### src/rtl/cv32e40p_ifst_breakage_ctrl.sv
// rtl/cv32e40p_ifst_breakage_ctrl.sv - per-replica error counters, sticky breakage flags and a serial breakage report handshake
// Flat replica index b = 3*submodule + replica throughout.
module cv32e40p_ifst_breakage_ctrl #(
    parameter int unsigned              N_SUB              = 6,
    parameter int unsigned              INC_DEC_BIT        = 2,
    parameter logic [INC_DEC_BIT-1:0]   INCREMENT          = INC_DEC_BIT'(1),
    parameter logic [INC_DEC_BIT-1:0]   DECREMENT          = INC_DEC_BIT'(1),
    parameter int unsigned              BREAKING_THRESHOLD = 3,
    parameter int unsigned              COUNT_BIT          = 8
) (
    input  logic                       clk,
    input  logic                       rst_n,
    input  logic                       err_valid_i,
    input  logic [3*N_SUB-1:0]         err_i,
    input  logic                       clear_i,
    output logic [3*N_SUB-1:0]         broken_o,
    output logic [N_SUB-1:0]           degraded_o,
    output logic                       fatal_o,
    output logic                       rep_req_o,
    output logic [$clog2(N_SUB)-1:0]   rep_sub_o,
    output logic [1:0]                 rep_replica_o,
    input  logic                       rep_ack_i
);

    localparam int unsigned NB    = 3 * N_SUB;
    localparam int unsigned IDX_W = $clog2(NB);
    localparam int unsigned SUB_W = $clog2(N_SUB);
    localparam int unsigned CW    = COUNT_BIT + 1;

    localparam logic [CW-1:0] CNT_MAX = {1'b0, {COUNT_BIT{1'b1}}};
    localparam logic [CW-1:0] INC_X   = CW'(INCREMENT);
    localparam logic [CW-1:0] DEC_X   = CW'(DECREMENT);

    localparam logic [0:0] ST_IDLE = 1'b0;
    localparam logic [0:0] ST_REQ  = 1'b1;

    logic [COUNT_BIT-1:0] cnt_q [NB];
    logic [COUNT_BIT-1:0] cnt_d [NB];
    logic [NB-1:0]        broken_q, broken_d;
    logic [NB-1:0]        pending_q, pending_d;
    logic [NB-1:0]        new_brk;
    logic [NB-1:0]        ack_mask;
    logic [0:0]           state_q, state_d;
    logic [IDX_W-1:0]     rep_idx_q, rep_idx_d;
    logic [SUB_W-1:0]     rep_sub_q, rep_sub_d;
    logic [1:0]           rep_replica_q, rep_replica_d;

    logic [CW-1:0]        cnt_ext;
    logic [CW-1:0]        cnt_sum;
    logic [CW-1:0]        cnt_nx;

    logic                 pick_found;
    logic [IDX_W-1:0]     pick_idx;
    logic [SUB_W-1:0]     pick_sub;
    logic [1:0]           pick_rep;

    logic [1:0]           pop;

    // Counters of broken replicas freeze; arithmetic is one bit wider so saturation can see the carry.
    always_comb begin
        new_brk = '0;
        cnt_ext = '0;
        cnt_sum = '0;
        cnt_nx  = '0;
        for (int b = 0; b < NB; b++) begin
            cnt_ext = {1'b0, cnt_q[b]};
            cnt_sum = cnt_ext + INC_X;
            if (err_i[b]) begin
                cnt_nx = (cnt_sum > CNT_MAX) ? CNT_MAX : cnt_sum;
            end else begin
                cnt_nx = (cnt_ext < DEC_X) ? '0 : (cnt_ext - DEC_X);
            end
            cnt_d[b] = cnt_q[b];
            if (clear_i) begin
                cnt_d[b] = '0;
            end else if (err_valid_i && !broken_q[b]) begin
                cnt_d[b]   = cnt_nx[COUNT_BIT-1:0];
                new_brk[b] = (32'(cnt_nx) >= BREAKING_THRESHOLD);
            end
        end
    end

    always_comb begin
        pick_found = 1'b0;
        pick_idx   = '0;
        pick_sub   = '0;
        pick_rep   = '0;
        for (int b = 0; b < NB; b++) begin
            if (pending_q[b] && !pick_found) begin
                pick_found = 1'b1;
                pick_idx   = IDX_W'(b);
                pick_sub   = SUB_W'(b / 3);
                pick_rep   = 2'(b % 3);
            end
        end
    end

    always_comb begin
        state_d       = state_q;
        rep_idx_d     = rep_idx_q;
        rep_sub_d     = rep_sub_q;
        rep_replica_d = rep_replica_q;
        ack_mask      = '0;
        if (clear_i) begin
            state_d       = ST_IDLE;
            rep_idx_d     = '0;
            rep_sub_d     = '0;
            rep_replica_d = '0;
        end else begin
            case (state_q)
                ST_IDLE: begin
                    if (pick_found) begin
                        rep_idx_d     = pick_idx;
                        rep_sub_d     = pick_sub;
                        rep_replica_d = pick_rep;
                        state_d       = ST_REQ;
                    end
                end
                ST_REQ: begin
                    if (rep_ack_i) begin
                        ack_mask[rep_idx_q] = 1'b1;
                        state_d             = ST_IDLE;
                    end
                end
                default: state_d = ST_IDLE;
            endcase
        end
    end

    always_comb begin
        if (clear_i) begin
            broken_d  = '0;
            pending_d = '0;
        end else begin
            broken_d  = broken_q | new_brk;
            pending_d = (pending_q & ~ack_mask) | new_brk;
        end
    end

    always_ff @(posedge clk or negedge rst_n) begin
        if (!rst_n) begin
            for (int b = 0; b < NB; b++) begin
                cnt_q[b] <= '0;
            end
            broken_q      <= '0;
            pending_q     <= '0;
            state_q       <= ST_IDLE;
            rep_idx_q     <= '0;
            rep_sub_q     <= '0;
            rep_replica_q <= '0;
        end else begin
            for (int b = 0; b < NB; b++) begin
                cnt_q[b] <= cnt_d[b];
            end
            broken_q      <= broken_d;
            pending_q     <= pending_d;
            state_q       <= state_d;
            rep_idx_q     <= rep_idx_d;
            rep_sub_q     <= rep_sub_d;
            rep_replica_q <= rep_replica_d;
        end
    end

    always_comb begin
        degraded_o = '0;
        fatal_o    = 1'b0;
        pop        = '0;
        for (int s = 0; s < N_SUB; s++) begin
            pop = 2'(broken_q[3*s]) + 2'(broken_q[3*s+1]) + 2'(broken_q[3*s+2]);
            degraded_o[s] = (pop == 2'd1);
            if (pop >= 2'd2) begin
                fatal_o = 1'b1;
            end
        end
    end

    assign broken_o      = broken_q;
    assign rep_req_o     = (state_q == ST_REQ);
    assign rep_sub_o     = rep_sub_q;
    assign rep_replica_o = rep_replica_q;

endmodule

### config.mk
export PLATFORM = asap7
export DESIGN_NAME = cv32e40p_ifst_breakage_ctrl
export DESIGN_NICKNAME = d
export VERILOG_FILES = /design/src/rtl/cv32e40p_ifst_breakage_ctrl.sv
export SDC_FILE = /design/constraint.sdc
export NUM_CORES = 1
export LEC_CHECK = 0
export BUFFER_PORTS_ARGS = -buffer_cell BUFx2_ASAP7_75t_R
export CORE_MARGIN = 1.2
export CORE_UTILIZATION = 54
export CORNER = BC
export DETAILED_ROUTE_END_ITERATION = 16
export PLACE_DENSITY_LB_ADDON = 0.25
export SETUP_SLACK_MARGIN = 2.0
export SLEW_MARGIN = 20
export SYNTH_ARGS = -nofsm -noshare
export SYNTH_HDL_FRONTEND = slang
export SYNTH_SLANG_ARGS = --single-unit
### constraint.sdc
# times in ps, capacitances in fF
create_clock -name clk -period 230 [get_ports clk]
set_clock_uncertainty 5 [all_clocks]
set_input_delay 11.5 -clock clk [delete_from_list [all_inputs] [get_ports clk]]
set_output_delay 11.5 -clock clk [all_outputs]
set_load 2 [all_outputs]
==> results of run 1 <==
worst register-to-register path: cells and delay by family (launching register included):
kind	cells	stage delay [ps]
AND/OR/NAND/NOR	5	113
buffers and inverters	3	51
flip-flops	1	51
AO/OA/AOI/OAI	1	25
cells in the mapped netlist (all sizes together), types with 7 or more instances:
| cell type | count | area [sq um] |
|---|---|---|
| BUF | 192 | 14.08 |
| OAI21 | 34 | 3.966 |
| OR5 | 20 | 2.333 |
| AO32 | 17 | 1.983 |
| OR2 | 18 | 1.575 |
| AOI21 | 58 | 6.765 |
| AOI211 | 41 | 7.173 |
| OAI22 | 12 | 1.750 |
| XOR2 | 11 | 1.764 |
| INV | 226 | 9.900 |
| AO22 | 9 | 1.181 |
| NAND3 | 7 | 1.123 |
| OR4 | 82 | 8.384 |
| OA211 | 150 | 17.50 |
| OR3 | 89 | 7.786 |
| AND3 | 142 | 12.54 |
| AND5 | 16 | 1.866 |
| AO21 | 161 | 14.08 |
| NAND2 | 168 | 14.70 |
| AND4 | 70 | 7.159 |
| AND2 | 57 | 4.986 |
| DFFASRHQN | 191 | 72.40 |
| NOR3 | 20 | 3.208 |
| XNOR2 | 21 | 3.368 |
| NOR2 | 81 | 7.086 |
| AO221 | 23 | 3.353 |
| OA21 | 119 | 12.15 |
power by group:
part	internal, mW	switching (mW)
registers	1.07	0.157
clock network	0.731	0.562
logic	1.36	1.34
area by class of cell:
type,instances,area (sq um),share of cell area
multi-input cells,1447,153.4,0.5225
clock inverters,13,1.677,0.005713
inverters,226,9.929,0.03383
tie cells,191,8.354,0.02847
clock buffers,19,5.555,0.01893
repair buffers,431,37.66,0.1283
flip-flops and latches,191,72.40,0.2467
well taps,156,4.549,0.01550
worst max path at each step:
stage              start       endpoint  slack [ps]
2_1_floorplan  cnt_q[28]   broken_o[14]         -27
4_1_cts        cnt_q[24]   broken_o[14]         -21
3_5_place_dp   cnt_q[24]   broken_o[14]         -21
3_3_place_gp   cnt_q[24]  pending_q[14]         -19
6_report       cnt_q[24]   broken_o[14]         -24
5_1_grt        cnt_q[24]   broken_o[14]         -28
routing by layer:
layer / vias up / track usage / part of all wire
M1: 8100 / - / -
M2: 11670 / 0.2803 / 0.35
M3: 1315 / 0.2411 / 0.52
M4: 68 / 0.02271 / 0.11
M5: 2 / 0.01940 / 0.015
M6: 0 / 0 / 0
M7: - / 0 / 0
flip-flops by register name, summed over array words and instances, names as in the netlist:
signal	cells
cnt_q	136
rep_replica_o	2
pending_q	18
rep_idx_q	5
rep_sub_o	3
cnt_ext	8
rep_req_o	1
broken_o	18
what timing repair did:
| action | in CTS | in global routing |
|---|---|---|
| endpoints found under the setup margin | 23 | 39 |
| endpoints found under the hold margin | 148 | 0 |
| hold buffers | 33 | 0 |
| resized for setup | 12 | 10 |
| pin swaps | 57 | 34 |
| setup buffers | 46 | 21 |
through the flow:
| step | cells | area (sq um) | util | setup slack (ps) | setup TNS (ps) |
|---|---|---|---|---|---|
| after floorplan | 2247 | 257.6 | - | -26.79 | -53.28 |
| after detailed placement | 2542 | 276.7 | 0.6143 | -21.28 | -56.50 |
| after global routing | 2674 | 293.5 | 0.6517 | -28.03 | -148.3 |
| after CTS | 2653 | 291.1 | 0.6464 | -20.56 | -48.10 |
| after global placement | 2542 | 276.7 | 0.6143 | -19.07 | -42.67 |
| final | 2674 | 293.5 | 0.6517 | -23.93 | -62.26 |
logic make-up after synthesis:
group | synth area share
AOI/OAI and AO/OA | 0.2953
xor gates and xnor gates | 0.02070
adders and majority gates | 0.001588
buffers and inverters | 0.09675
DFF | 0.2921
other | 0.0001764
and+or+nand+nor | 0.2934
==> results by group, run 1 <==
Detailed routing
  – M2 WL: 1945 microns
  – Initial drt markers: 766
  – Vias per cell: 7.912
  – DR vias: 21,160
  – ANT nets after route: 0
  – 1st-pass router iterations: 4
  – Avg WL per Cell: 2.063 microns
  – M3 WL: 2887 microns
  – Residual DRC: 0
  – Sum of routed wire length over all layers: 5517 microns
  – WL M4: 598 microns

Power and ir drop
  – Total power: 5.225 mW
  – Worst vdd ir: 9.148 mV
  – Power Dens Cells: 17,800 mW/mm^2
  – Leak: 174.2 nW

Layout
  – Fillers: 2,333
  – Fin nets: 2,528
  – Most frequent cells in the layout: 331 x BUFx3, 223 x INVx1, 191 x DFFASRHQNx1, 191 x TIEHIx1, 168 x NAND2x1
  – Most common cell after layout, fill and taps aside: BUFx3
  – Ant diodes: 0
  – Share of layout cells above drive strength 1: 0.3570
  – Layout area overhead: 18.38%

Placed design
  – Hpwl dp: 4030 microns
  – Routability cong.: 0.5923
  – Buffers on Ports: 53

Setup path
  – Slowest stage delay, CP: 51 ps
  – R2R depth: 9
  – Worst path cell trace: BUFx3 -> BUFx6f -> OR3x1 -> BUFx3 -> OR4x1 -> AND3x1 -> OR4x1 -> OR3x1 -> OA211x2
  – Worst Path Max Fanout: 5
  – Worst path required time: 279 ps
  – CP endpoint kind: flip-flop
  – Critical R2R Launch: cnt_q[24]
  – Crit path depth: 9
  – Crit Path Category: flip-flop to flip-flop
  – WP data arrival: 303 ps
  – R2r endpoint: broken_o[14]
  – Startpoint Class: flip-flop
  – Buf+Inv Stages, Crit Path: 3
  – CP delay by family, top: simple AND/OR/NAND/NOR gates
  – Critical path's slowest cell: DFFASRHQNx1
  – Reg2Reg Setup Slack: -24 ps

Global routing
  – First-pass GRT wire length: 8866 microns
  – Vias in the first global route: 18,760
  – Largest net degree at the start of global routing: 120
  – GRT Overall Usage: 0.1159
  – Grt total ovfl: 0

Timing
  – WHS: 3.153 ps
  – FMAX: 3938 MHz
  – Tmin final: 253.9 ps
  – Relative slew slack: 0.5508
  – Slew Viols, Final: 0
  – Tcrit/Tclk final: 1.104
  – RSZ-0062 raised after global routing: yes
  – Worst-margin pin slew: 143.7 ps
  – Final setup vio count: 10
  – Final worst slack: -23.93 ps
  – Count of final hold-check violations: 0

Logic synthesis
  – FFs w/ async S/R, synth: 1.000
  – Yosys reg bits: 191
  – Syn Area/Cell: 0.1205 sq um
  – Syn Std Cell Area: 247.9 sq um
  – Gate count after technology mapping: 2,057
  – Sequential fraction of the synthesis area: 0.2921
  – Distinct cells, synth: 42
  – Top_reg_cell synth: DFFASRHQNx1
  – Synth warn: 1

Floorplanning
  – Die ar.: 567.7 sq um
  – Die width: 23.83 microns
  – Initial Utilization: 0.5505
  – Core Box Area: 450.3 sq um
  – Site row count: 78
  – IO Count: 54
  – Die height: 23.83 microns

Clocking
  – CTS root buffer: BUFx8
  – Total CTS buffers: 17
  – H-Tree Depth: 4
  – Clock tree buffer depth: 2
  – Worst-Skew Late Latency: 66 ps
  – CTS Sinks: 191
  – CTS tree: done
  – Clock transition at path regs: 12 ps

Hold path
  – Hold Path Cell Cnt: 5
  – Worst hold path type: input pin to flip-flop
  – Hold path endpoint: cnt_q[113]
  – Hold Startpoint: err_i[3]

Status
  – Status: finished with violations
  – Failing checks: setup timing

Flow run
  – Max cap viols: 0
No activity file was read; power rests on OpenSTA's default activity.
==> inputs of run 2 (changes only) <==
- clock period: 230 -> 290 ps (I/O delays scaled with it)
==> run 2 against run 1 <==
Effect of this change:
- the run now ends clean
- non-clock buffer count is 268 lower
- total power fell by 26%
- die area did not move
- worst hold slack better by 0.50 ps
- combinational power decreased by 35%
- cell area decreased by 8.8%
- clock power decreased by 17%
- via count down 5.5%
- critical path depth shrank 1
- routed wire length shrank 6.0%
- register-to-register slack better by 50 ps
- largest cell class unchanged
==> results by group, run 2 (synthesized netlist as in run 1, its figures left out) <==
Global routing
  – Vias in the first global route: 17,210 (-8.3%)
  – GRT Overall Usage: 0.1086 (-0.007357)
  – First-pass GRT wire length: 8380 microns (-5.5%)
  – Grt total ovfl: 0 (unchanged)
  – Largest net degree at the start of global routing: 120 (unchanged)

Detailed routing
  – 1st-pass router iterations: 4 (unchanged)
  – M3 WL: 2644 microns (-8.4%)
  – WL M4: 535 microns (-11%)
  – Initial drt markers: 620 (-19%)
  – Vias per cell: 8.312 (+5.0%)
  – Residual DRC: 0 (unchanged)
  – Avg WL per Cell: 2.155 microns (+4.4%)
  – Sum of routed wire length over all layers: 5184 microns (-6.0%)
  – DR vias: 20,000 (-5.5%)
  – ANT nets after route: 0 (unchanged)
  – M2 WL: 1926 microns (-0.98%)

Setup path
  – Worst path required time: 338 ps (+59 ps)
  – Startpoint Class: flip-flop
  – Reg2Reg Setup Slack: 26 ps (+50 ps)
  – CP endpoint kind: flip-flop
  – Crit Path Category: flip-flop to flip-flop
  – WP data arrival: 313 ps (+10 ps)
  – Worst Path Max Fanout: 6 (+1)
  – R2r endpoint: pending_q[14]
  – Crit path from: cnt_q[27]
  – Critical R2R Launch: cnt_q[27]
  – R2R depth: 8 (-1)

Power and ir drop
  – Leak: 144.6 nW (-17%)
  – Worst vdd ir: 6.700 mV (-27%)
  – Power Dens Cells: 14,500 mW/mm^2 (-19%)
  – Total power: 3.878 mW (-26%)

Placed design
  – Placed cells: 2,343 (-7.8%)
  – Placed Area: 258.1 sq um (-6.7%)
  – Routability cong.: 0.5830 (-1.6%)
  – Hpwl dp: 3683 microns (-8.6%)
  – Buffers on Ports: 53 (unchanged)
  – Dpl ws: 30.69 ps (+51.98 ps)

Floorplanning
  – Die ar.: 567.7 sq um (unchanged)
  – Site row count: 78 (unchanged)
  – Die width: 23.83 microns (unchanged)
  – Initial Utilization: 0.5505 (unchanged)
  – Die height: 23.83 microns (unchanged)
  – Core Box Area: 450.3 sq um (unchanged)
  – IO Count: 54 (unchanged)

Timing
  – Slew Viols, Final: 0 (unchanged)
  – Tmin final: 264.3 ps (+10.42 ps)
  – Final worst slack: 25.65 ps (+49.58 ps)
  – FMAX: 3783 MHz (-3.9%)
  – Post-route setup TNS: 0 ps (+62.26 ps)
  – Relative slew slack: 0.3718 (-0.1791)
  – Count of final hold-check violations: 0 (unchanged)
  – WHS: 3.655 ps (+0.5029 ps)
  – RSZ-0062 raised after global routing: no
  – Tcrit/Tclk final: 0.9115 (-0.1925)
  – Worst-margin pin slew: 201.0 ps (+57.30 ps)
  – Final setup vio count: 0 (-10)

Status
  – Status: finished clean

Layout
  – Finished Core Util: 0.5940 (-0.05766)
  – Max reg flops: 136 (unchanged)
  – Most frequent cells in the layout: 224 x INVx1, 191 x DFFASRHQNx1, 191 x TIEHIx1, 168 x NAND2x1, 161 x AO21x1
  – Layout area overhead: 7.910%
  – Biggest register: cnt_q
  – Fin nets: 2,260 (-11%)
  – Share of layout cells above drive strength 1: 0.2622 (-0.09481)
  – Most common cell after layout, fill and taps aside: INVx1
  – Ant diodes: 0 (unchanged)
  – Non-Filler Instances: 2,406 (-10%)
  – Final instance area: 267.5 sq um (-8.8%)

Clocking
  – Worst-Skew Late Latency: 64 ps (-3 ps)
  – CTS root buffer: BUFx8
  – Clock transition at path regs: 11 ps (about the same)
  – CTS Sinks: 191 (unchanged)
  – Total CTS buffers: 17 (unchanged)
  – H-Tree Depth: 4 (unchanged)
  – Clock tree buffer depth: 2 (unchanged)
  – CTS tree: done

Flow run
  – Max cap viols: 0 (unchanged)

Hold path
  – Hold Path Cell Cnt: 4 (-1)
  – Hold path endpoint: cnt_q[125]
  – Hold Startpoint: err_i[2]
  – Worst hold path type: input pin to flip-flop
==> run 2: changes by cell type in the layout (fill, tap and decap cells not counted), sizes merged <==
cell | previous run | this run
INV | 237 | 234
CKINVDC | 2 | 0
BUF | 450 | 187
==> run 2: critical path: stages, from the launching register on <==
cell and delay, ps:
DFFASRHQNx1 51, BUFx3 24, OR4x2 32, XNOR2x2 21, AOI221x1 14, OR4x1 29, OR4x1 31, OR3x1 22
OA211x2 25
==> run 2: routing by layer <==
| layer | track usage | share of wire | vias up |
|---|---|---|---|
| M1 | - | - | 7564 |
| M2 | 0.2687 | 0.37 | 11100 |
| M3 | 0.2232 | 0.51 | 1256 |
| M4 | 0.01875 | 0.10 | 75 |
| M5 | 0.01777 | 0.015 | 2 |
| M6 | 0 | 0 | 0 |
| M7 | 0 | 0 | - |
==> run 2: repair_timing <==
action,4_1_cts,5_1_grt
resized for setup,0,0
hold buffers,31,0
hold endpoints to repair,87,0
endpoints found under the setup margin,0,0
setup buffers,0,0
==> run 2: worst max path at each step <==
stage	endpoint	slack [ps]	cells after the start
2_1_floorplan	broken_o[14]	32	8
3_3_place_gp	broken_o[14]	34	7
3_5_place_dp	pending_q[14]	31	7
4_1_cts	pending_q[14]	25	8
5_1_grt	pending_q[14]	19	8
6_report	pending_q[14]	26	8
==> run 2: power by group <==
part | switching, mW | total (mW) | internal [mW]
registers | 0.207 | 1.06 | 0.852
logic | 0.907 | 1.75 | 0.847
clock network | 0.417 | 1.07 | 0.648
total | 1.53 | 3.88 | 2.35
==> run 2: cell type report <==
| class | count | area (sq um) |
|---|---|---|
| tap | 156 | 4.549 |
| timing repair buffer | 163 | 13.71 |
| tie | 191 | 8.354 |
| multi-input combinational | 1447 | 151.5 |
| inverter | 226 | 9.914 |
| sequential | 191 | 72.40 |
| clock buffer | 24 | 6.503 |
| fill | 2404 | 182.8 |
| clock inverter | 8 | 0.6124 |
==> inputs of run 3 (changes only) <==
- CORE_UTILIZATION: 54 -> 50
==> run 3 against run 2 <==
Effect of this change:
- worst hold slack better by 0.28 ps
- final cell count up 0.37%
- die area up 7.2%
==> results by group, run 3 (synthesized netlist as in run 1, its figures left out) <==
Clocking
  – H-Tree Depth: 4 (unchanged)
  – Setup Fix Bufs, Post-CTS: 0 (unchanged)
  – Clock transition at path regs: 12 ps (about the same)
  – Post_cts resized: 0 (unchanged)
  – CTS root buffer: BUFx8
  – CTS Sinks: 191 (unchanged)
  – Worst-Skew Late Latency: 64 ps (about the same)
  – Hold buffer count at cts: 32 (+3.2%)
  – Clock tree buffer depth: 2 (unchanged)
  – Total CTS buffers: 17 (unchanged)
  – CTS tree: done

Power and ir drop
  – Leak: 144.3 nW (-0.18%)
  – Power Dens Cells: 14,440 mW/mm^2 (-0.37%)
  – Worst vdd ir: 5.122 mV (-24%)

Layout
  – Layout area overhead: 8.028%
  – Non-Filler Instances: 2,415 (+0.37%)
  – Share of layout cells above drive strength 1: 0.2632 (+0.0009824)
  – Most frequent cells in the layout: 224 x INVx1, 191 x DFFASRHQNx1, 191 x TIEHIx1, 168 x NAND2x1, 161 x AO21x1
  – Fillers: 2,658 (+11%)
  – Most common cell after layout, fill and taps aside: INVx1
  – Max reg flops: 136 (unchanged)
  – Ant diodes: 0 (unchanged)
  – Biggest register: cnt_q
  – Fin nets: 2,263 (+0.13%)

Setup path
  – Worst Path Max Fanout: 11 (+5)
  – CP endpoint kind: output port
  – Critical path's slowest cell: DFFASRHQNx1
  – Worst path required time: 271 ps (-68 ps)
  – Slowest stage delay, CP: 70 ps (+19 ps)
  – Worst path cell trace: MAJx2 -> AND4x1 -> AND5x1 -> INVx1 -> BUFx2
  – WP data arrival: 246 ps (-67 ps)
  – Crit Path Category: flip-flop to output port
  – Startpoint Class: flip-flop

Placed design
  – Placed cells: 2,351 (+0.34%)
  – Dpl ws: 35.01 ps (+4.316 ps)
  – Routability cong.: 0.5776 (-0.93%)
  – Hpwl dp: 3756 microns (+2.0%)
  – Buffers on Ports: 53 (unchanged)

Global routing
  – Largest net degree at the start of global routing: 120 (unchanged)
  – First-pass GRT wire length: 8481 microns (+1.2%)
  – Grt total ovfl: 0 (unchanged)
  – Vias in the first global route: 17,330 (+0.73%)
  – GRT Overall Usage: 0.1026 (-0.005955)

Timing
  – FMAX: 3771 MHz (-0.32%)
  – Relative slew slack: 0.4032 (+0.03146)
  – Tcrit/Tclk final: 0.9145 (+0.002953)
  – Worst-margin pin slew: 191.0 ps (-10.07 ps)
  – Tmin final: 265.2 ps (+0.8564 ps)
  – Final worst slack: 24.80 ps (-0.8564 ps)
  – RSZ-0062 raised after global routing: no
  – Slew Viols, Final: 0 (unchanged)
  – Post-route setup TNS: 0 ps (unchanged)
  – Count of final hold-check violations: 0 (unchanged)
  – Final setup vio count: 0 (unchanged)

Detailed routing
  – 1st-pass router iterations: 4 (unchanged)
  – Initial drt markers: 652 (+5.2%)
  – ANT nets after route: 0 (unchanged)
  – Avg WL per Cell: 2.185 microns (+1.4%)
  – Vias per cell: 8.262 (-0.60%)
  – Residual DRC: 0 (unchanged)
  – Sum of routed wire length over all layers: 5277 microns (+1.8%)
  – DR vias: 19,950 (-0.23%)

Flow run
  – Max cap viols: 0 (unchanged)

Hold path
  – Worst hold path type: input pin to flip-flop

Floorplanning
  – Site row count: 81 (+3.8%)
  – Core Box Area: 485.4 sq um (+7.8%)
  – Die height: 24.67 microns (+3.5%)
  – Die width: 24.67 microns (+3.5%)
  – IO Count: 54 (unchanged)
  – Die ar.: 608.4 sq um (+7.2%)
  – Initial Utilization: 0.5107 (-0.03973)

Status
  – Status: finished clean
==> run 3: cell types whose count changed in the layout (fill, tap and decap cells not counted), moves of 2 or more <==
| cell | before | now |
|---|---|---|
| INVx3 | 6 | 2 |
| BUFx6f | 5 | 7 |
| INVx5 | 0 | 3 |
| INVx4 | 2 | 4 |
==> run 3: report_power, final <==
part,switching (mW),internal [mW],leakage (nW)
clock network,0.430,0.620,6.76
logic,0.909,0.849,117
registers,0.208,0.852,20.4
==> run 3: area by class of cell <==
type	count	area [sq um]	area share
clock buffer	22	6.094	0.02276
clock inverter	10	1.123	0.004192
inverter	226	9.914	0.03702
multi-input combinational	1447	151.5	0.5656
sequential	191	72.40	0.2704
tap	162	4.724	0.01764
tie	191	8.354	0.03120
timing repair buffer	166	13.72	0.05123
==> run 3: critical path, delay by kind of cell (launching register included) <==
family | cells | cell delay (ps)
DFF | 1 | 70
buffers and inverters | 2 | 26
and+or+nand+nor | 2 | 54
adders and majority gates | 1 | 31
==> run 3: path summary, 6_finish.rpt <==
kind                               from            to  slack, ps  cells past startpoint
setup / recovery            broken_o[4]       fatal_o         25                      5
hold / removal                 err_i[0]    cnt_q[141]          4                      4
setup reg to reg              cnt_q[27]  broken_o[14]         31                      7
hold reg to reg            rep_sub_o[1]  rep_sub_o[1]         42                      2
max in group asynchronous         rst_n    cnt_q[125]        187                      5
min in group asynchronous         rst_n    cnt_q[101]          4                      5
==> run 3: through the flow <==
| stage | power (mW) | hold WS, ps | utilization | instance area [sq um] |
|---|---|---|---|---|
| after floorplan | 2.592 | -7.404 | - | 256.2 |
| after global placement | 2.788 | 32.06 | 0.5321 | 258.3 |
| after detailed placement | 2.804 | 33.25 | 0.5321 | 258.3 |
| after CTS | 3.873 | 1.092 | 0.5517 | 267.8 |
| after global routing | 4.003 | 0.5334 | 0.5517 | 267.8 |
| final | 3.868 | 3.934 | 0.5517 | 267.8 |
==> run 3: metal layers <==
layer	wire length, microns	part of all wire	GRT usage	up-vias
M4	536	0.10	0.02284	61
M5	71	0.013	0.01897	0
M3	2702	0.51	0.2107	1212
M7	0	0	0	-
M6	0	0	0	0
M2	1967	0.37	0.2470	11110
M1	-	-	-	7570
